This run uses the ASAP7 PDK with modified .lib files. The gates' delay, capacitance and power values were changed, so the results differ from those of the original ASAP7. The other PDK files (.lef, .gds, wire RC) are unchanged.

**src/rtl/uart_pkg.sv**
```systemverilog
// uart_pkg: state encoding and frame constants shared by the UART transmit and receive paths.
package uart_pkg;

    typedef enum logic [1:0] {
        IDLE,
        START,
        DATA,
        STOP
    } tx_state_t;

    localparam int   UART_DATA_BITS  = 8;
    localparam int   UART_OVERSAMPLE = 16;
    localparam int   UART_FRAME_BITS = 10;
    localparam logic UART_IDLE_LEVEL = 1'b1;

endpackage

```
**src/rtl/uart_tx_serializer_if.sv**
```systemverilog
// uart_tx_serializer_if: valid/ready byte handshake from the packet layer into the serializer.
interface uart_tx_serializer_if #(
    parameter int DATA_BITS = 8
);

    logic                 tx_valid;
    logic [DATA_BITS-1:0] tx_data;
    logic                 tx_ready;

    modport master (output tx_valid, tx_data, input tx_ready);
    modport slave  (input tx_valid, tx_data, output tx_ready);

endinterface

```
**src/rtl/uart_tick_divider.sv**
```systemverilog
// uart_tick_divider: counts oversample ticks and flags the tick that closes one serial bit.
module uart_tick_divider #(
    parameter int OVERSAMPLE = 16
) (
    input  logic clk,
    input  logic reset,
    input  logic clear,
    input  logic baud_tick,
    output logic bit_end
);

    localparam int W = $clog2(OVERSAMPLE);

    logic [W-1:0] cnt;

    always_ff @(posedge clk) begin
        if (reset || clear)
            cnt <= '0;
        else if (baud_tick)
            cnt <= cnt + 1'b1;
    end

    // OVERSAMPLE is a power of two, so all-ones is the last tick of a bit
    assign bit_end = baud_tick & (&cnt);

endmodule

```
**src/rtl/uart_tx_serializer.sv**
```systemverilog
// uart_tx_serializer: frames a byte as start, LSB-first data and stop bits on a registered tx line.
module uart_tx_serializer
    import uart_pkg::*;
#(
    parameter int DATA_BITS  = UART_DATA_BITS,
    parameter int OVERSAMPLE = UART_OVERSAMPLE
) (
    input  logic                    clk,
    input  logic                    reset,
    input  logic                    baud_tick,
    uart_tx_serializer_if.slave     tx,
    output logic                    tx_serial,
    output logic                    tx_busy,
    output logic                    char_done,
    output logic [3:0]              bit_index
);

    localparam logic [3:0] LAST_DATA = 4'(DATA_BITS);

    tx_state_t            state;
    logic [DATA_BITS-1:0] shift;
    logic                 bit_end;

    uart_tick_divider #(
        .OVERSAMPLE(OVERSAMPLE)
    ) u_div (
        .clk      (clk),
        .reset    (reset),
        .clear    (state == IDLE),
        .baud_tick(baud_tick),
        .bit_end  (bit_end)
    );

    assign tx.tx_ready = (state == IDLE);
    assign tx_busy     = (state != IDLE);

    always_ff @(posedge clk) begin
        if (reset) begin
            state     <= IDLE;
            shift     <= '0;
            bit_index <= '0;
            char_done <= 1'b0;
            tx_serial <= UART_IDLE_LEVEL;
        end else begin
            char_done <= 1'b0;
            case (state)
                IDLE: if (tx.tx_valid) begin
                    state     <= START;
                    shift     <= tx.tx_data;
                    tx_serial <= ~UART_IDLE_LEVEL;
                end
                START: if (bit_end) begin
                    state     <= DATA;
                    bit_index <= 4'd1;
                    tx_serial <= shift[0];
                end
                DATA: if (bit_end) begin
                    bit_index <= bit_index + 4'd1;
                    if (bit_index == LAST_DATA) begin
                        state     <= STOP;
                        tx_serial <= UART_IDLE_LEVEL;
                    end else begin
                        // next line level is the bit that is about to become shift[0]
                        shift     <= shift >> 1;
                        tx_serial <= shift[1];
                    end
                end
                STOP: if (bit_end) begin
                    state     <= IDLE;
                    bit_index <= '0;
                    char_done <= 1'b1;
                end
                default: state <= IDLE;
            endcase
        end
    end

endmodule
```
**src/flat_wrapper.sv**
```systemverilog
// flat-port wrapper written by rule: the top's interface ports become plain ports
module uart_tx_serializer_flat import uart_pkg::*;
#(
    parameter int DATA_BITS  = UART_DATA_BITS,
    parameter int OVERSAMPLE = UART_OVERSAMPLE
)
  (clk, reset, baud_tick, tx_serial, tx_busy, char_done, bit_index, tx_tx_valid, tx_tx_data, tx_tx_ready);
  uart_tx_serializer_if #(.DATA_BITS(DATA_BITS)) tx_i ();
  input  logic clk;
  input  logic reset;
  input  logic baud_tick;
  output logic tx_serial;
  output logic tx_busy;
  output logic char_done;
  output logic [3:0] bit_index;
  input wire logic [$bits(tx_i.tx_valid)-1:0] tx_tx_valid;
  input wire logic [$bits(tx_i.tx_data)-1:0] tx_tx_data;
  output wire logic [$bits(tx_i.tx_ready)-1:0] tx_tx_ready;
  assign tx_i.tx_valid = tx_tx_valid;
  assign tx_i.tx_data = tx_tx_data;
  assign tx_tx_ready = tx_i.tx_ready;
  uart_tx_serializer #(.DATA_BITS(DATA_BITS), .OVERSAMPLE(OVERSAMPLE)) u_core (.clk(clk), .reset(reset), .baud_tick(baud_tick), .tx(tx_i), .tx_serial(tx_serial), .tx_busy(tx_busy), .char_done(char_done), .bit_index(bit_index));
endmodule
```
**config.mk**
```make
export PLATFORM = asap7
export DESIGN_NAME = uart_tx_serializer_flat
export DESIGN_NICKNAME = d
export VERILOG_FILES = /design/src/rtl/uart_pkg.sv /design/src/rtl/uart_tx_serializer_if.sv /design/src/rtl/uart_tick_divider.sv /design/src/rtl/uart_tx_serializer.sv /design/src/flat_wrapper.sv
export SDC_FILE = /design/constraint.sdc
export NUM_CORES = 1
export LEC_CHECK = 0
export ABC_AREA = 1
export BUFFER_PORTS_ARGS = -buffer_cell BUFx2_ASAP7_75t_R
export CAP_MARGIN = 20
export CORE_MARGIN = 0.75
export CORE_UTILIZATION = 37
export CORNER = TC
export CTS_BUF_LIST = BUFx2_ASAP7_75t_R
export DETAILED_ROUTE_END_ITERATION = 12
export SLEW_MARGIN = 20
export SYNTH_ARGS = -nofsm -noshare
export SYNTH_HDL_FRONTEND = slang
export SYNTH_SLANG_ARGS = --single-unit
export TC_NLDM_LIB_FILES = /design/modified/asap7sc7p5t_AO_RVT_TT_nldm_211120.lib /design/modified/asap7sc7p5t_INVBUF_RVT_TT_nldm_220122.lib /design/modified/asap7sc7p5t_OA_RVT_TT_nldm_211120.lib /design/modified/asap7sc7p5t_SIMPLE_RVT_TT_nldm_211120.lib /design/modified/asap7sc7p5t_SEQ_RVT_TT_nldm_220123.lib
```
**constraint.sdc**
```tcl
# times in ps, capacitances in fF
create_clock -name clk -period 290 [get_ports clk]
set_clock_uncertainty 15 [all_clocks]
set_input_delay 29 -clock clk [delete_from_list [all_inputs] [get_ports clk]]
set_output_delay 29 -clock clk [all_outputs]
set_load 3 [all_outputs]
```
**asap7_excerpts/config.mk**
```make
# Some lines of asap7/config.mk
# A value set with ?= is a default, which the design's own settings replace.
export DONT_USE_CELLS          = *x1p*_ASAP7* *xp*_ASAP7*
export DONT_USE_CELLS          += SDF* ICG*
export MIN_ROUTING_LAYER       ?= M2
export MIN_CLK_ROUTING_LAYER   ?= M4
export MAX_ROUTING_LAYER       ?= M7
```
**asap7_excerpts/tech.lef**
```lef
# Some lines of asap7/lef/asap7_tech_1x_201209.lef
LAYER M1
  TYPE ROUTING ;
  DIRECTION VERTICAL ;
  PITCH 0.036 ;
  WIDTH 0.018 ;
END M1
LAYER M2
  TYPE ROUTING ;
  DIRECTION HORIZONTAL ;
  WIDTH 0.018 ;
  PITCH 0.045 0.036 ;
END M2
LAYER M3
  TYPE ROUTING ;
  DIRECTION VERTICAL ;
  PITCH 0.036 ;
  WIDTH 0.018 ;
END M3
LAYER M4
  TYPE ROUTING ;
  DIRECTION HORIZONTAL ;
  PITCH 0.048 ;
  WIDTH 0.024 ;
END M4
LAYER M5
  TYPE ROUTING ;
  DIRECTION VERTICAL ;
  PITCH 0.048 ;
  WIDTH 0.024 ;
END M5
LAYER M6
  TYPE ROUTING ;
  DIRECTION HORIZONTAL ;
  PITCH 0.064 ;
  WIDTH 0.032 ;
END M6
LAYER M7
  TYPE ROUTING ;
  DIRECTION VERTICAL ;
  PITCH 0.064 ;
  WIDTH 0.032 ;
  TYPE ROUTING ;
  DIRECTION VERTICAL ;
END M7
# Some lines of asap7/lef/asap7sc7p5t_28_R_1x_220121a.lef
SITE asap7sc7p5t
  CLASS CORE ;
  SIZE 0.054 BY 0.270 ;
END asap7sc7p5t
```
**asap7_excerpts/setRC.tcl**
```tcl
# Some lines of asap7/setRC.tcl
# kohm/um and fF/um, for estimates until the routed wires are extracted.
set_layer_rc -layer M2 -resistance 4.62311E-02 -capacitance 1.84542E-01
set_layer_rc -layer M3 -resistance 3.63251E-02 -capacitance 1.53955E-01
set_layer_rc -layer M4 -resistance 2.03083E-02 -capacitance 1.89434E-01
set_layer_rc -layer M5 -resistance 1.93005E-02 -capacitance 1.71593E-01
set_layer_rc -layer M6 -resistance 1.18619E-02 -capacitance 1.76146E-01
set_layer_rc -layer M7 -resistance 1.25311E-02 -capacitance 1.47030E-01
set_wire_rc -signal -resistance 3.23151E-02 -capacitance 1.73323E-01
set_wire_rc -clock -resistance 5.13971E-02 -capacitance 1.44549E-01
```
**asap7_excerpts/modified/cells.lib**
```liberty
/* modified .lib: these are not the original PDK's values */
/* An excerpt, not the whole library; the values are the modified ones that the flow read. It holds,
   for a selection of cell families, the type with the most total area after synthesis of the first
   run. Some cells of the worst setup path after layout of the first run are included. Some of that
   path's arcs have their delay table, with only the index points near the path's slews and loads.
   Of an arc's conditions, only those that set its delay on the path are kept. The other tables are
   samples, cut to their first index points. All files have the units and conditions of the first.
   Other cells, attributes and tables are omitted. */
/* /design/modified/asap7sc7p5t_AO_RVT_TT_nldm_211120.lib (modified) */
library (asap7sc7p5t_AO_RVT_TT_nldm_211120) {
  delay_model : table_lookup;
  capacitive_load_unit (1,ff);
  leakage_power_unit : "1pW";
  time_unit : "1ps";
  voltage_unit : "1V";
  nom_voltage : 0.7;
  lu_table_template (delay_template_7x7_x1) {
    variable_1 : input_net_transition;
    variable_2 : total_output_net_capacitance;
  }
  power_lut_template (power_template_7x7_x1) {
    variable_1 : input_transition_time;
    variable_2 : total_output_net_capacitance;
  }
  cell (AOI21x1_ASAP7_75t_R) {
    area : 0.11664;
    leakage_power () {
      value : 166.316;
    }
    pin (Y) {
      direction : output;
      function : "(!A1 * !B) + (!A2 * !B)";
      timing () {
        related_pin : "B";
        timing_sense : negative_unate;
        timing_type : combinational;
        when : "(A1 * !A2)";
        cell_rise (delay_template_7x7_x1) {
          index_1 ("10, 20, 40");
          index_2 ("11.52, 23.04");
          values ( \
            "26.4399, 48.2326", \
            "28.034, 49.8041", \
            "31.2367, 53.0234" \
          );
        }
        cell_fall (delay_template_7x7_x1) {
          index_1 ("20, 40, 80");
          index_2 ("2.88, 5.76, 11.52, 23.04");
          values ( \
            "8.48479, 12.0118, 18.9383, 32.659", \
            "11.3479, 15.5699, 22.5161, 36.1585", \
            "15.2455, 20.9166, 29.4196, 43.2841" \
          );
        }
      }
      internal_power () {
        related_pin : "B";
        when : "(!A1 * !A2)";
        rise_power (power_template_7x7_x1) {
          index_1 ("5, 10");
          index_2 ("0.36, 0.72");
          values ( \
            "0.276486, 0.280788", \
            "0.270224, 0.275575" \
          );
        }
      }
    }
    pin (A1) {
      direction : input;
      capacitance : 0.912266;
    }
    pin (A2) {
      direction : input;
      capacitance : 0.789897;
    }
    pin (B) {
      direction : input;
      capacitance : 0.930183;
    }
  }
}
/* /design/modified/asap7sc7p5t_INVBUF_RVT_TT_nldm_220122.lib (modified) */
library (asap7sc7p5t_INVBUF_RVT_TT_nldm_211120) {
  lu_table_template (delay_template_7x7_x1) {
    variable_1 : input_net_transition;
    variable_2 : total_output_net_capacitance;
  }
  cell (BUFx12f_ASAP7_75t_R) {
    area : 0.26244;
    leakage_power () {
      value : 1514.31;
    }
    pin (Y) {
      direction : output;
      function : "A";
      timing () {
        related_pin : "A";
        timing_sense : positive_unate;
        timing_type : combinational;
        cell_rise (delay_template_7x7_x1) {
          index_1 ("5, 10");
          index_2 ("5.76, 11.52");
          values ( \
            "9.87103, 11.5539", \
            "11.0246, 12.7056" \
          );
        }
      }
    }
    pin (A) {
      direction : input;
      capacitance : 2.01488;
    }
  }
  cell (INVx1_ASAP7_75t_R) {
    area : 0.04374;
    leakage_power () {
      value : 90.5511;
    }
    pin (Y) {
      direction : output;
      function : "!A";
    }
    pin (A) {
      direction : input;
      capacitance : 0.719116;
    }
  }
  cell (INVx4_ASAP7_75t_R) {
    area : 0.08748;
    pin (Y) {
      direction : output;
      function : "!A";
      timing () {
        related_pin : "A";
        timing_sense : negative_unate;
        timing_type : combinational;
        cell_fall (delay_template_7x7_x1) {
          index_1 ("5, 10");
          index_2 ("5.76, 11.52");
          values ( \
            "5.39345, 8.50582", \
            "6.552, 9.66478" \
          );
        }
      }
    }
    pin (A) {
      direction : input;
      capacitance : 2.71028;
    }
  }
  cell (INVx6_ASAP7_75t_R) {
    area : 0.11664;
    pin (Y) {
      direction : output;
      function : "!A";
      timing () {
        related_pin : "A";
        timing_sense : negative_unate;
        timing_type : combinational;
        cell_rise (delay_template_7x7_x1) {
          index_1 ("40, 80");
          index_2 ("5.76, 11.52");
          values ( \
            "11.2479, 15.3394", \
            "15.1615, 20.779" \
          );
        }
      }
    }
    pin (A) {
      direction : input;
      capacitance : 4.03963;
    }
  }
}
/* /design/modified/asap7sc7p5t_OA_RVT_TT_nldm_211120.lib (modified) */
library (asap7sc7p5t_OA_RVT_TT_nldm_211120) {
  lu_table_template (delay_template_7x7_x1) {
    variable_1 : input_net_transition;
    variable_2 : total_output_net_capacitance;
  }
  cell (OAI21x1_ASAP7_75t_R) {
    area : 0.11664;
    leakage_power () {
      value : 190.516;
    }
    pin (Y) {
      direction : output;
      function : "(!A1 * !A2) + (!B)";
      timing () {
        related_pin : "A1";
        timing_sense : negative_unate;
        timing_type : combinational;
        cell_rise (delay_template_7x7_x1) {
          index_1 ("5, 10");
          index_2 ("0.72, 1.44");
          values ( \
            "6.92217, 8.83154", \
            "7.93856, 9.86709" \
          );
        }
      }
    }
    pin (A1) {
      direction : input;
      capacitance : 1.33488;
    }
    pin (A2) {
      direction : input;
      capacitance : 1.143;
    }
    pin (B) {
      direction : input;
      capacitance : 1.50083;
    }
  }
}
/* /design/modified/asap7sc7p5t_SIMPLE_RVT_TT_nldm_211120.lib (modified) */
library (asap7sc7p5t_SIMPLE_RVT_TT_nldm_211120) {
  lu_table_template (delay_template_7x7_x1) {
    variable_1 : input_net_transition;
    variable_2 : total_output_net_capacitance;
  }
  power_lut_template (power_template_7x7_x1) {
    variable_1 : input_transition_time;
    variable_2 : total_output_net_capacitance;
  }
  cell (AND2x4_ASAP7_75t_R) {
    area : 0.1458;
    pin (Y) {
      direction : output;
      function : "(A * B)";
      timing () {
        related_pin : "B";
        timing_sense : positive_unate;
        timing_type : combinational;
        cell_rise (delay_template_7x7_x1) {
          index_1 ("10, 20");
          index_2 ("2.88, 5.76");
          values ( \
            "9.88766, 11.642", \
            "11.4548, 13.2046" \
          );
        }
      }
    }
    pin (A) {
      direction : input;
      capacitance : 0.930766;
    }
    pin (B) {
      direction : input;
      capacitance : 0.897639;
    }
  }
  cell (AND3x1_ASAP7_75t_R) {
    area : 0.08748;
    leakage_power () {
      value : 115.874;
    }
    pin (Y) {
      direction : output;
      function : "(A * B * C)";
      internal_power () {
        related_pin : "C";
        rise_power (power_template_7x7_x1) {
          index_1 ("5, 10");
          index_2 ("0.72, 1.44");
          values ( \
            "0.0730738, 0.0762614", \
            "0.0706709, 0.0737124" \
          );
        }
      }
    }
    pin (A) {
      direction : input;
      capacitance : 0.536677;
    }
    pin (B) {
      direction : input;
      capacitance : 0.503244;
    }
    pin (C) {
      direction : input;
      capacitance : 0.502584;
    }
  }
  cell (NAND2x1_ASAP7_75t_R) {
    area : 0.08748;
    leakage_power () {
      value : 84.849;
    }
    pin (Y) {
      direction : output;
      function : "(!A) + (!B)";
      timing () {
        related_pin : "A";
        timing_sense : negative_unate;
        timing_type : combinational;
        cell_rise (delay_template_7x7_x1) {
          index_1 ("5, 10");
          index_2 ("0.72, 1.44");
          values ( \
            "8.09414, 10.4062", \
            "9.43215, 11.8201" \
          );
        }
      }
    }
    pin (A) {
      direction : input;
      capacitance : 0.960478;
    }
    pin (B) {
      direction : input;
      capacitance : 0.960621;
    }
  }
  cell (NOR2x1_ASAP7_75t_R) {
    area : 0.08748;
    leakage_power () {
      value : 97.6547;
    }
    pin (Y) {
      direction : output;
      function : "(!A * !B)";
      timing () {
        related_pin : "A";
        timing_sense : negative_unate;
        timing_type : combinational;
        cell_rise (delay_template_7x7_x1) {
          index_1 ("5, 10");
          index_2 ("0.72, 1.44");
          values ( \
            "7.40693, 9.64603", \
            "8.60691, 10.8637" \
          );
        }
      }
    }
    pin (A) {
      direction : input;
      capacitance : 1.08147;
    }
    pin (B) {
      direction : input;
      capacitance : 1.09855;
    }
  }
  cell (OR2x2_ASAP7_75t_R) {
    area : 0.08748;
    leakage_power () {
      value : 151.688;
    }
    pin (Y) {
      direction : output;
      function : "(A) + (B)";
      timing () {
        related_pin : "A";
        timing_sense : positive_unate;
        timing_type : combinational;
        cell_rise (delay_template_7x7_x1) {
          index_1 ("5, 10, 20");
          index_2 ("1.44, 2.88");
          values ( \
            "15.5128, 18.3414", \
            "16.9919, 19.8339", \
            "19.8153, 22.6206" \
          );
        }
      }
    }
    pin (A) {
      direction : input;
      capacitance : 0.557389;
    }
    pin (B) {
      direction : input;
      capacitance : 0.57284;
    }
  }
  cell (XOR2x2_ASAP7_75t_R) {
    area : 0.16038;
    leakage_power () {
      value : 437.91;
    }
    pin (Y) {
      direction : output;
      function : "(A * !B) + (!A * B)";
      timing () {
        related_pin : "A";
        timing_sense : positive_unate;
        timing_type : combinational;
        when : "!B";
        cell_rise (delay_template_7x7_x1) {
          index_1 ("5, 10, 20");
          index_2 ("1.44, 2.88");
          values ( \
            "15.2302, 17.8132", \
            "16.0278, 18.609", \
            "17.5067, 20.0758" \
          );
        }
      }
    }
    pin (A) {
      direction : input;
      capacitance : 0.79192;
    }
    pin (B) {
      direction : input;
      capacitance : 0.835947;
    }
  }
}
/* /design/modified/asap7sc7p5t_SEQ_RVT_TT_nldm_220123.lib (modified) */
library (asap7sc7p5t_SEQ_RVT_TT_nldm_220123) {
  lu_table_template (delay_template_7x7) {
    variable_1 : input_net_transition;
    variable_2 : total_output_net_capacitance;
  }
  power_lut_template (passive_power_template_7x1) {
    variable_1 : input_transition_time;
  }
  cell (DFFHQNx1_ASAP7_75t_R) {
    area : 0.2916;
    leakage_power () {
      value : 229.737;
    }
    pin (QN) {
      direction : output;
      function : "IQN";
      timing () {
        related_pin : "CLK";
        timing_sense : non_unate;
        timing_type : rising_edge;
        cell_fall (delay_template_7x7) {
          index_1 ("20, 40, 80");
          index_2 ("2.88, 5.76, 11.52");
          values ( \
            "51.1634, 61.1073, 77.6142", \
            "55.6657, 65.6112, 82.1304", \
            "61.8586, 71.8102, 88.3224" \
          );
        }
      }
    }
    pin (CLK) {
      direction : input;
      capacitance : 0.436757;
      internal_power () {
        when : "(!D * !QN)";
        fall_power (passive_power_template_7x1) {
          index_1 ("5, 10, 20");
          values ( \
            "0.4935, 0.490548, 0.485475" \
          );
        }
      }
    }
    pin (D) {
      direction : input;
      capacitance : 0.514116;
    }
    ff (IQN,IQNN) {
      clocked_on : "CLK";
      next_state : "!D";
    }
  }
}
```
# results with the modified .lib
# == After elaboration in Yosys (flattened, before gate mapping) ==
# Index checks and enable logic that the tools add are counted.
# totals
reg_bits,20
latch_bits,0
ram_bits,0
rom_bits,0
inputBits,12
output_inout_bits,8
wordCells,52
mem_count,0
# classes
add_sub_neg,2
n_mul,0
div,0
n_lt_le_gt_ge,0
eq_ne,10
shift,0
mux,20
n_bitwise,2
n_reduce_logical,12
# op_table
operator,n
2-to-1 mux 8 bit,3
one-hot mux 8 bit (2 select lines),1
AND reduction 4 bit,4
2-to-1 mux 4 bit,3
one-hot mux 4 bit (3 select lines),1
2-to-1 mux 2 bit,5
"adder 4 x 1 -> 4 bit, second input constant",2
"inequality test 2 x 1 -> 1 bit, second input constant",4
one-hot mux 2 bit (4 select lines),1
nonzero test 3 bit,2
2-to-1 mux 1 bit,5
AND reduction 5 bit,1
"equality test 2 bit, second input constant",2
"equality test 4 bit, second input constant",1
"inequality test 2 bit, second input constant",2
nonzero test 2 bit,2
one-hot mux 1 bit (3 select lines),1
"equality test 2 x 1 -> 1 bit, second input constant",1
logical NOT 2 bit,1
OR reduction 2 bit,1
bitwise AND 1 bit,1
logical OR 1 bit,1
inverter 1 bit,1

# == Longest topological paths before layout ==
# Gate-level depths: netlist of the first run.
# logic_depth
word_depth,4
depth_mapped,9
ltp_nobuf,7

# == By module ==
# From an unflattened synthesis of the first run, not the netlist that was laid out.
# unflattened
cells_unflattened,166
area_unflattened_um2,19.654
# by_module_without_submodules
mod,n_inst,cells_each,area_each_um2
uart_tx_serializer,1,139,16.228
uart_tick_divider,1,27,3.426

# == Worst setup path before layout of the first run ==
# OpenSTA, ideal clock, no wires.
# synth_timing
path_type,reg2reg
from,reg u_core.state[0]
to,reg u_core.shift[0]
setup_time_ps,6.4
arrival_ps,123.1
slack_ps,145.5
path_stages_with_launch,7
n_path_buf,2
synth_period_minus_slack_ps,144.5
cell_sequence,DFFHQNx1 -> BUFx4f -> AND3x1 -> AOI21x1 -> BUFx3 -> OAI21x1 -> AND2x4
# synth_via
elab_chain_cells,3
word_cells_on_any_way,8
# synth_rtl
item,line_no,rtl
start: declaration,uart_tx_serializer.sv:20,tx_state_t state;
start signal: assignment,uart_tx_serializer.sv:39,state <= IDLE;
start signal: assignment,uart_tx_serializer.sv:48,state <= START;
start signal: assignment,uart_tx_serializer.sv:53,state <= DATA;
equality test 2 bit or logical NOT 2 bit (tied branches),uart_tx_serializer.sv:46,case (state)
"inequality test 2 x 1 -> 1 bit (no source line), or another cell as far along",n/a,
AND reduction 4 bit (no source line),n/a,
end signal: assignment,uart_tx_serializer.sv:49,shift <= tx.tx_data;
end signal: assignment,uart_tx_serializer.sv:64,shift <= shift >> 1;
end: declaration,uart_tx_serializer.sv:21,logic [DATA_BITS-1:0] shift;
# Several ways; a longest one is shown, not always the timed one.
# A chain may end at the register's enable or synchronous reset.

# == Worst setup path after layout of the first run ==
# layout_timing
from,reg u_core.state[1]
to,reg u_core.shift[5]
# Same word-level chain as after synthesis.

# == Use of the excerpt's cells after synthesis of the first run ==
# synth_cells_by_type
cell,n,area_um2
DFFHQNx1,20,5.832
AOI21x1,27,3.149
AND3x1,17,1.487
AND2x4,9,1.312
INVx1,30,1.312
OAI21x1,9,1.050
NOR2x1,8,0.700
BUFx12f,2,0.525
NAND2x1,6,0.525
XOR2x2,1,0.160
INVx6,1,0.117
INVx4,1,0.087
OR2x2,1,0.087
types not in the excerpt (11),26,2.770
total,158,19.114

# == Worst setup path after layout of the first run, arc by arc ==
# Loads are pin plus wire capacitance. Wire resistance can move a delay away from a plain table lookup.
# layout_launch
path_type,reg2reg
launch_clock_arrival_ps,28.5
# layout_path_arcs
cell,arc,edges,wire_delay_in_ps,input_transition_ps,output_load_fF,cell_delay_ps,out_arrival_ps
DFFHQNx1,CLK -> QN,rise -> fall,0.0,21.6,7.98,67.4,95.9
INVx6,A -> Y,fall -> rise,0.9,56.7,6.95,13.4,110.1
AND2x4,B -> Y,rise -> rise,1.3,17.4,4.78,12.1,123.6
INVx4,A -> Y,rise -> fall,0.1,8.5,11.37,8.7,132.4
AOI21x1,B -> Y,fall -> rise,0.7,15.3,13.16,29.7,162.8
AOI21x1,B -> Y,rise -> fall,0.6,61.2,6.42,19.1,182.5
AOI21x1,A2 -> Y,fall -> rise,0.4,23.7,1.01,7.8,190.8
AND2x4,B -> Y,rise -> rise,0.1,12.1,0.79,8.9,199.8
# layout_capture
arrival_ps,199.9
required_ps,296.1
slack_ps,96.2

# results with the modified .lib
==> results.yml, run 1 <==
run_status:
  run_status: "finished, final reports clean"
sta:
  remaining_max_slew_budget_at_the_tightest_pin_pct: 77.97
  final_critical_path_setup_slack_ps: 96.22
  timing_max_transition_violations_final: 0
  finalSetupViolations: 0
  final_hold_viol_count: 0
  whs_ps: 2.428
  tightestPinTransition_ps: 70.50
  finalCriticalPeriod_ps: 193.8
  fin_setup_tns_ps: 0
  fmax_mhz: 5160
  final.period_utilization_pct: 66.82
  rsz0062_at_grt: "no"
critical_path:
  classification_of_the_worst_setup_path: "register to register"
  setup.worst_path.start_class: "register"
  total_buffers_and_inverters_traversed_by_the_critical_path: 2
  cp_data_arrival_time_ps: 200
  timing.critical_path.required_ps: 296
  timing.critical_path.fanout_max: 12
  max_stage_delay_ps: 67
  worst_path_most_repeated_cell: "AOI21x1_ASAP7_75t_R"
  timing.critical_path.cells: "INVx6, AND2x4, INVx4, AOI21x1, AOI21x1, AOI21x1, AND2x4"
  crit_family: "flip-flops"
  critPathCaptureType: "register"
  startpoint_of_the_worst_register_to_register_path: "u_core.state[1]"
  critPathLaunch: "u_core.state[1]"
  crit_slowest_cell: "DFFHQNx1_ASAP7_75t_R"
job:
  max_cap_viol_count: 0
global_route:
  globalRouteTotalUtil_pct: 5.533
  first_global_vias: 1319
  maximum_number_of_pins_on_one_net_before_global_route_repair: 18
  total_congestion_overflow_after_global_routing: 0
  global_route_wire_length_before_repair_um: 542
yosys:
  synth_cells: 158
  synth-seq-area-share_pct: 30.51
  ys_seq_elements: 20
  synth.top_cells.by_area: "DFFHQNx1_ASAP7_75t_R 31%, AOI21x1_ASAP7_75t_R 16%, AND3x1_ASAP7_75t_R 7.8%"
  postSynthNetCount: 170
  netlist.area_leader.share_pct: 30.51
  synth_area_per_cell_sq_um: 0.1210
  synth.lib_cells_used.distinct: 24
  syn_area_sq_um: 19.11
  synthDominantAreaCellType: "DFFHQNx1_ASAP7_75t_R"
  yosys_warnings: 1
power_and_ir_drop:
  final_total_pwr_mw: 0.1485
  power.clock.fraction_pct: 24.5
  pwr_density_cell_nw_per_um2: 6757
  sw_frac_of_total_pct: 30.31
  power.leakage_nw: 24.00
  combinationalPowerShare_pct: 22.8
  p_seq_share_pct: 52.7
  internal-power_mw: 0.1034
  p_switching_mw: 0.04499
  power.ir.vdd_worst_mv: 1.859
final_layout:
  final_util_pct: 43.91
  fill_cells: 263
  finish.net_count: 197
  synthToLayoutAreaGrowth_pct: 14.95
  fin_area_sq_um: 21.97
  antenna_cells_inserted: 0
  drive_gt1_share_pct: 27.72
  post_layout_nonfiller_instances: 236
clock_tree:
  cts_repair_resize_count: 0
  cts.root.buffer_cell: "BUFx2_ASAP7_75t_R"
  cts_post_setup_buffers_inserted: 0
  ctsHtreeMaxLevel: 1
  cts.sinks: 20
  tritoncts.num_buffers: 3
  clk_transition_reported_paths_ps: 22
  tritoncts: "built"
  clk-insertion-delay-late_ps: 29
  cts.path.max_buffers: 2
floorplan:
  die_height_um: 8.687
  floorplan.initialDensity_pct: 38.20
  die_w_um: 8.687
  core.rowCount: 26
  core-area_sq_um: 50.04
  die_area_sq_um: 75.46
  design.portCount: 20
detailed_routing:
  post_drt_wl_per_cell_um: 1.347
  final_antenna_net_count: 0
  totalWireLength_um: 318
  dr.first_iter.drc_count: 6
  number_of_vias_in_the_routed_layout: 1313
  dr.pass1.iters: 2
  wl_m4_um: 19
  drt-m2-wl_um: 125
  routed-wl-m3_um: 165
  drc_violation_count_after_routing: 0
  vias_per_cell: 5.564
placed_design:
  hpwl_after_detailed_placement_um: 246.4
  place.detailed.instances: 222
  placed_cell_area_sq_um: 20.98
  place.gp.congestion: 0.5174
  port-buffer-count: 19
  placement.setup.worst_slack_ps: 103.9
min_path:
  type_of_the_most_critical_hold_path: "primary input to register"
  worstHoldStart: "reset"
==> worst register-to-register path, stage by stage (launching register included) <==
cell                  delay (ps)
DFFHQNx1_ASAP7_75t_R          67
INVx6_ASAP7_75t_R             14
AND2x4_ASAP7_75t_R            13
INVx4_ASAP7_75t_R              9
AOI21x1_ASAP7_75t_R           30
AOI21x1_ASAP7_75t_R           20
AOI21x1_ASAP7_75t_R            8
AND2x4_ASAP7_75t_R             9
==> synthesized netlist by cell type <==
| cell type | number |
|---|---|
| OR2x2_ASAP7_75t_R | 1 |
| BUFx12f_ASAP7_75t_R | 2 |
| NAND2x1_ASAP7_75t_R | 6 |
| OAI21x1_ASAP7_75t_R | 9 |
| INVx2_ASAP7_75t_R | 1 |
| INVx6_ASAP7_75t_R | 1 |
| XOR2x2_ASAP7_75t_R | 1 |
| INVx1_ASAP7_75t_R | 30 |
| AOI21x1_ASAP7_75t_R | 27 |
| BUFx6f_ASAP7_75t_R | 1 |
| AO31x2_ASAP7_75t_R | 1 |
| BUFx3_ASAP7_75t_R | 2 |
| BUFx2_ASAP7_75t_R | 1 |
| AND4x1_ASAP7_75t_R | 2 |
| AO21x1_ASAP7_75t_R | 10 |
| NOR2x1_ASAP7_75t_R | 8 |
| AOI211x1_ASAP7_75t_R | 3 |
| AND3x1_ASAP7_75t_R | 17 |
| BUFx4f_ASAP7_75t_R | 1 |
| DFFHQNx1_ASAP7_75t_R | 20 |
| OA21x2_ASAP7_75t_R | 1 |
| AND2x4_ASAP7_75t_R | 9 |
| AND2x2_ASAP7_75t_R | 3 |
| INVx4_ASAP7_75t_R | 1 |
==> power by group through the flow <==
stage	Clock [mW]	Sequential [mW]	Combinational, mW
2_1_floorplan	0	0.0798	0.0276
3_3_place_gp	0	0.0810	0.0313
3_5_place_dp	0	0.0810	0.0316
4_1_cts	0.0375	0.0782	0.0341
5_1_grt	0.0397	0.0784	0.0358
6_report	0.0364	0.0782	0.0338
==> area by class of cell <==
class | count | area, sq um | share of cell area, %
Clock buffer | 3 | 0.2187 | 0.9954
Clock inverter | 1 | 0.04374 | 0.1991
Inverter | 33 | 1.575 | 7.167
Multi-Input combinational cell | 98 | 10.67 | 48.57
Sequential cell | 20 | 5.832 | 26.54
Tap cell | 52 | 1.516 | 6.901
Timing Repair Buffer | 29 | 2.114 | 9.622
==> layout by cell type (no fill, tap or decap), types with 2 or more instances in the layout <==
cell	count
DFFHQNx1_ASAP7_75t_R	20
OAI21x1_ASAP7_75t_R	9
AND2x2_ASAP7_75t_R	3
NOR2x1_ASAP7_75t_R	8
NAND2x1_ASAP7_75t_R	6
AND3x1_ASAP7_75t_R	17
BUFx2_ASAP7_75t_R	32
AOI211x1_ASAP7_75t_R	3
AND2x4_ASAP7_75t_R	9
INVx1_ASAP7_75t_R	31
AOI21x1_ASAP7_75t_R	27
AO21x1_ASAP7_75t_R	10
AND4x1_ASAP7_75t_R	2
==> final timing paths <==
path	end	slack [ps]	cells after the start
max	u_core.shift[5]	96	7
min	u_core.bit_index[2]	2	2
max reg2reg	u_core.shift[5]	96	7
min reg2reg	u_core.u_div.cnt[3]	26	1
==> registers in the layout, summed over array words and instances (netlist names) <==
name and flops:
u_core.tx_serial 1, u_core.shift 8, u_core.u_div.cnt 4, u_core.state 2
u_core.bit_index 4, u_core.char_done 1
==> logic make-up (layout without fill, tap and decap cells) <==
logic type / Yosys count / count (layout) / share of synthesized area [%]
XOR/XNOR: 1 / 1 / 0.8391
AO/OA/AOI/OAI: 51 / 51 / 31.05
buffers and inverters: 40 / 66 / 13.65
AND/OR/NAND/NOR: 46 / 46 / 23.95
flip-flops: 20 / 20 / 30.51
==> routing by layer <==
layer | vias to the layer above | track usage, % | share of wire (%)
M1 | 561 | - | -
M2 | 699 | 11.05 | 39
M3 | 41 | 11.92 | 52
M4 | 12 | 2.163 | 6.0
M5 | 0 | 1.534 | 2.5
M6 | 0 | 0 | 0
M7 | - | 0 | 0
==> timing repair <==
| item | 4_1_cts | 5_1_grt |
|---|---|---|
| setup endpoints to repair | 0 | 0 |
| hold endpoints to repair | 9 | 0 |
| hold buffers | 10 | 0 |
No activity file was read; power rests on OpenSTA's default activity.
==> inputs of run 2 (changes only) <==
ABC_AREA = 0   (was 1)
clock period = 190 ps   (was 290 ps; I/O delays follow)
# results with the modified .lib
==> results.yml, run 2 <==
run_status:
  run_status: "finished, final reports clean"
global_route:
  maximum_number_of_pins_on_one_net_before_global_route_repair: 19
  total_congestion_overflow_after_global_routing: 0
  first_global_vias: 1233
  globalRouteTotalUtil_pct: 5.888
  global_route_wire_length_before_repair_um: 498
yosys:
  synth.lib_cells_used.distinct: 25
  synth-seq-area-share_pct: 37.21
  dominantRegCellSynth: "DFFHQNx1_ASAP7_75t_R"
  synthDominantAreaCellType: "DFFHQNx1_ASAP7_75t_R"
  yosys_warnings: 1
  postSynthNetCount: 139
  synth_cells: 127
  ys_seq_elements: 20
  synth-async-reset-ratio_pct: 0
  library_cell_with_the_highest_instance_count_after_synthesis: "INVx1_ASAP7_75t_R"
  synth.top_cells.by_area: "DFFHQNx1_ASAP7_75t_R 37%, AOI211x1_ASAP7_75t_R 7.8%, INVx1_ASAP7_75t_R 6.1%"
  netlist.area_leader.share_pct: 37.21
  syn_area_sq_um: 15.67
  yosys-top-cells-count: "22 x INVx1_ASAP7_75t_R, 20 x DFFHQNx1_ASAP7_75t_R, 10 x OR3x1_ASAP7_75t_R"
  synth_area_per_cell_sq_um: 0.1234
clock_tree:
  cts.path.max_buffers: 2
  ctsHtreeMaxLevel: 1
  clk_transition_reported_paths_ps: 20
  cts_post_setup_buffers_inserted: 0
  clk-insertion-delay-late_ps: 28
  tritoncts.num_buffers: 3
  tritoncts: "built"
  cts.sinks: 20
  cts.root.buffer_cell: "BUFx2_ASAP7_75t_R"
power_and_ir_drop:
  pwr_density_cell_nw_per_um2: 10350
  power.ir.vdd_worst_mv: 3.927
  final_total_pwr_mw: 0.2093
  power.leakage_nw: 24.43
sta:
  fmax_mhz: 5567
  finalCriticalPeriod_ps: 179.6
  final_hold_viol_count: 0
  finalSetupViolations: 0
  rsz0062_at_grt: "no"
  tightestPinTransition_ps: 48.12
  timing_max_transition_violations_final: 0
  final.period_utilization_pct: 94.54
  remaining_max_slew_budget_at_the_tightest_pin_pct: 84.96
final_layout:
  final_util_pct: 50.25
  synthToLayoutAreaGrowth_pct: 29.02
  largest_register: "u_core.shift"
  most-common-layout-cells: "37 x BUFx2_ASAP7_75t_R, 22 x INVx1_ASAP7_75t_R, 20 x DFFHQNx1_ASAP7_75t_R"
  area_occupied_by_multi_input_gates_sq_um: 8.311
  largest_register_ff_count: 8
  antenna_cells_inserted: 0
  finish.net_count: 182
  largestRegisters: "u_core.shift (8), u_core.bit_index (4), u_core.u_div.cnt (4)"
  final-seq-area_sq_um: 5.832
  fill_cells: 218
  drive_gt1_share_pct: 42.86
  mostFrequentLayoutCell: "BUFx2_ASAP7_75t_R"
critical_path:
  timing.critical_path.required_ps: 197
  worst_r2r_path_depth: 5
  timing.critical_path.fanout_max: 5
  setup.worst_path.start_class: "register"
  critPathCaptureType: "register"
  cp_data_arrival_time_ps: 186
  classification_of_the_worst_setup_path: "register to register"
floorplan:
  die_w_um: 8.008
  floorplan.initialDensity_pct: 38.95
  die_height_um: 8.008
  core-area_sq_um: 40.24
  die_area_sq_um: 64.13
  design.portCount: 20
  core.rowCount: 23
min_path:
  min_path_cells: 4
  type_of_the_most_critical_hold_path: "primary input to register"
detailed_routing:
  final_antenna_net_count: 0
  number_of_vias_in_the_routed_layout: 1233
  post_drt_wl_per_cell_um: 1.318
  vias_per_cell: 5.762
  totalWireLength_um: 282
  dr.first_iter.drc_count: 40
  dr.pass1.iters: 2
  drc_violation_count_after_routing: 0
placed_design:
  place.gp.congestion: 0.4813
  hpwl_after_detailed_placement_um: 213.6
  port-buffer-count: 19
job:
  max_cap_viol_count: 0
-- run 2: stage by stage --
step           hold WS [ps]  setup WS (ps)  TNS [ps]  instances  instance area (sq um)
6_report              3.808          10.37         0        214                  20.22
5_1_grt               2.676          5.311         0        214                  20.22
4_1_cts               3.957          10.90         0        214                  20.22
3_5_place_dp          14.72          12.96         0        196                  18.91
3_3_place_gp          14.43          15.38         0        196                  18.91
2_1_floorplan         9.726        -0.1658   -0.1658        127                  15.67
-- run 2: repair_timing --
action | CTS | global route
hold buffers | 15 | 0
gates resized for setup | 0 | 0
hold endpoints to repair | 11 | 0
-- run 2: final timing paths --
check                                          from                  end  slack (ps)
worst max-delay path            u_core.u_div.cnt[2]  u_core.bit_index[2]          10
worst min register to register      u_core.shift[6]      u_core.shift[6]          24
worst max register to register  u_core.u_div.cnt[2]  u_core.bit_index[2]          10
worst min-delay path                      baud_tick  u_core.u_div.cnt[2]           4
-- run 2: area by class of cell --
type	instances	area share (%)
repair buffers	45	17.30
inverters	23	5.047
well taps	46	6.633
clock buffers	3	1.081
multi-input cells	77	41.10
flip-flops and latches	20	28.84
-- run 2: critical path, cell delays in order, from the launching register on --
cell                  delay (ps)
DFFHQNx1_ASAP7_75t_R          47
OR5x1_ASAP7_75t_R             42
BUFx3_ASAP7_75t_R             15
OR4x1_ASAP7_75t_R             33
NAND2x1_ASAP7_75t_R            8
AND3x1_ASAP7_75t_R            12
-- run 2: kinds of logic after synthesis --
logic type	after synthesis	synth area share, %
and+or+nand+nor	45	26.70
DFF	20	37.21
AOI/OAI and AO/OA	30	24.19
buffers and inverters	30	9.767
xor gates and xnor gates	2	2.140
-- run 2: where the power goes --
part           internal, mW  switching [mW]
sequential            0.112         0.00316
combinational        0.0225          0.0192
clock                0.0182          0.0339
-- run 2: layer usage --
layer	global-route usage (%)	vias to the layer above	wire length, um
M1	-	518	-
M3	11.51	49	137
M5	3.247	0	16
M2	12.59	647	114
M4	1.385	19	13
M6	0	0	0
M7	0	-	0
==> inputs of run 3 (changes only) <==
REMOVE_ABC_BUFFERS = 1   (was default)
# results with the modified .lib
==> results.yml, run 3 (synthesis gave the netlist of run 2 again) <==
run_status:
  run_status: "finished, final reports clean"
critical_path:
  critPathCaptureType: "register"
  startpoint_of_the_worst_register_to_register_path: "u_core.u_div.cnt[2]"
  timing.critical_path.cells: "OR5x1, OR5x1, XNOR2x1, AND2x4"
  classification_of_the_worst_setup_path: "register to register"
  critPathLaunch: "u_core.u_div.cnt[2]"
  cp_data_arrival_time_ps: 188
  setup.worst_path.start_class: "register"
  total_buffers_and_inverters_traversed_by_the_critical_path: 0
  timing.critical_path.required_ps: 198
  timing.critical_path.fanout_max: 3
  max_stage_delay_ps: 47
  worst_path_most_repeated_cell: "OR5x1_ASAP7_75t_R"
  crit_slowest_cell: "DFFHQNx1_ASAP7_75t_R"
  crit_family: "simple AND/OR/NAND/NOR gates"
global_route:
  m4_usage_pct: 1.637
  grt.m3_usage_pct: 12.10
  global_route_wire_length_before_repair_um: 513
  grt_use_m2_pct: 13.39
  globalRouteTotalUtil_pct: 6.112
  maximum_number_of_pins_on_one_net_before_global_route_repair: 19
  total_congestion_overflow_after_global_routing: 0
  first_global_vias: 1218
  grt-busiest-layer: "M2"
floorplan:
  core.rowCount: 23
  floorplan.initialDensity_pct: 38.95
  core-area_sq_um: 40.24
  die_w_um: 8.008
  die_height_um: 8.008
  design.portCount: 20
  die_area_sq_um: 64.13
power_and_ir_drop:
  final_total_pwr_mw: 0.2143
  power.leakage_nw: 24.99
  pwr_density_cell_nw_per_um2: 10480
  power.ir.vdd_worst_mv: 3.356
final_layout:
  synthToLayoutAreaGrowth_pct: 30.51
  mostFrequentLayoutCell: "BUFx2_ASAP7_75t_R"
  finish.net_count: 184
  antenna_cells_inserted: 0
  largestRegisters: "u_core.shift (8), u_core.bit_index (4), u_core.u_div.cnt (4)"
  drive_gt1_share_pct: 43.27
  largest_register_ff_count: 8
  largest_register: "u_core.shift"
  most-common-layout-cells: "40 x BUFx2_ASAP7_75t_R, 23 x INVx1_ASAP7_75t_R, 20 x DFFHQNx1_ASAP7_75t_R"
sta:
  final_hold_viol_count: 0
  remaining_max_slew_budget_at_the_tightest_pin_pct: 84.61
  fmax_mhz: 5548
  timing_max_transition_violations_final: 0
  finalSetupViolations: 0
  whs_ps: 2.797
  final.period_utilization_pct: 94.87
  fin_setup_tns_ps: 0
  finalCriticalPeriod_ps: 180.3
  rsz0062_at_grt: "no"
  tightestPinTransition_ps: 49.24
  final_critical_path_setup_slack_ps: 9.745
clock_tree:
  cts_repair_resize_count: 0
  cts.path.max_buffers: 2
  cts_post_setup_buffers_inserted: 0
  cts.hold.buffers_added: 18
  clk-insertion-delay-late_ps: 29
  tritoncts: "built"
  clk_transition_reported_paths_ps: 22
  cts.sinks: 20
  ctsHtreeMaxLevel: 1
  tritoncts.num_buffers: 3
  cts.root.buffer_cell: "BUFx2_ASAP7_75t_R"
detailed_routing:
  dr.first_iter.drc_count: 25
  drc_violation_count_after_routing: 0
  final_antenna_net_count: 0
  number_of_vias_in_the_routed_layout: 1237
  totalWireLength_um: 298
  vias_per_cell: 5.700
  dr.pass1.iters: 2
  post_drt_wl_per_cell_um: 1.373
job:
  max_cap_viol_count: 0
min_path:
  type_of_the_most_critical_hold_path: "primary input to register"
  worstHoldStart: "baud_tick"
placed_design:
  placement.setup.worst_slack_ps: 12.65
  port-buffer-count: 19
  hpwl_after_detailed_placement_um: 224
  place.gp.congestion: 0.4798
-- run 3: layer usage --
metal / vias to the layer above / wire, um
M1: 522 / -
M2: 643 / 122
M3: 56 / 146
M4: 16 / 16
M5: 0 / 12
M6: 0 / 0
M7: - / 0
-- run 3: power breakdown --
part / switching, mW / internal [mW]
logic: 0.0197 / 0.0237
registers: 0.00314 / 0.112
clock network: 0.0363 / 0.0192
-- run 3: area by class of cell --
cell class	count	area, sq um
Multi-Input combinational cell	77	8.311
Sequential cell	20	5.832
Fill cell	228	19.79
Clock buffer	3	0.2187
Timing Repair Buffer	47	3.689
Clock inverter	1	0.04374
Inverter	23	1.021
Tap cell	46	1.341
-- run 3: worst register-to-register path, stage delays in order (launching register included) --
cell and delay (ps):
DFFHQNx1_ASAP7_75t_R 47, OR5x1_ASAP7_75t_R 45, OR5x1_ASAP7_75t_R 47, XNOR2x1_ASAP7_75t_R 11, AND2x4_ASAP7_75t_R 9
-- run 3: final timing paths --
kind              slack [ps]             endpoint  depth (start not counted)
setup / recovery          10  u_core.bit_index[3]                          4
hold / removal             3  u_core.u_div.cnt[2]                          4
setup reg to reg          10  u_core.bit_index[3]                          4
hold reg to reg           25      u_core.shift[2]                          1
-- run 3: per-stage QoR --
step	cell area, sq um	std cells	util (%)
after floorplan	15.16	120	-
after global placement	18.88	195	46.92
after detailed placement	18.88	195	46.92
after CTS	20.46	217	50.83
after global routing	20.46	217	50.83
final	20.46	217	50.83
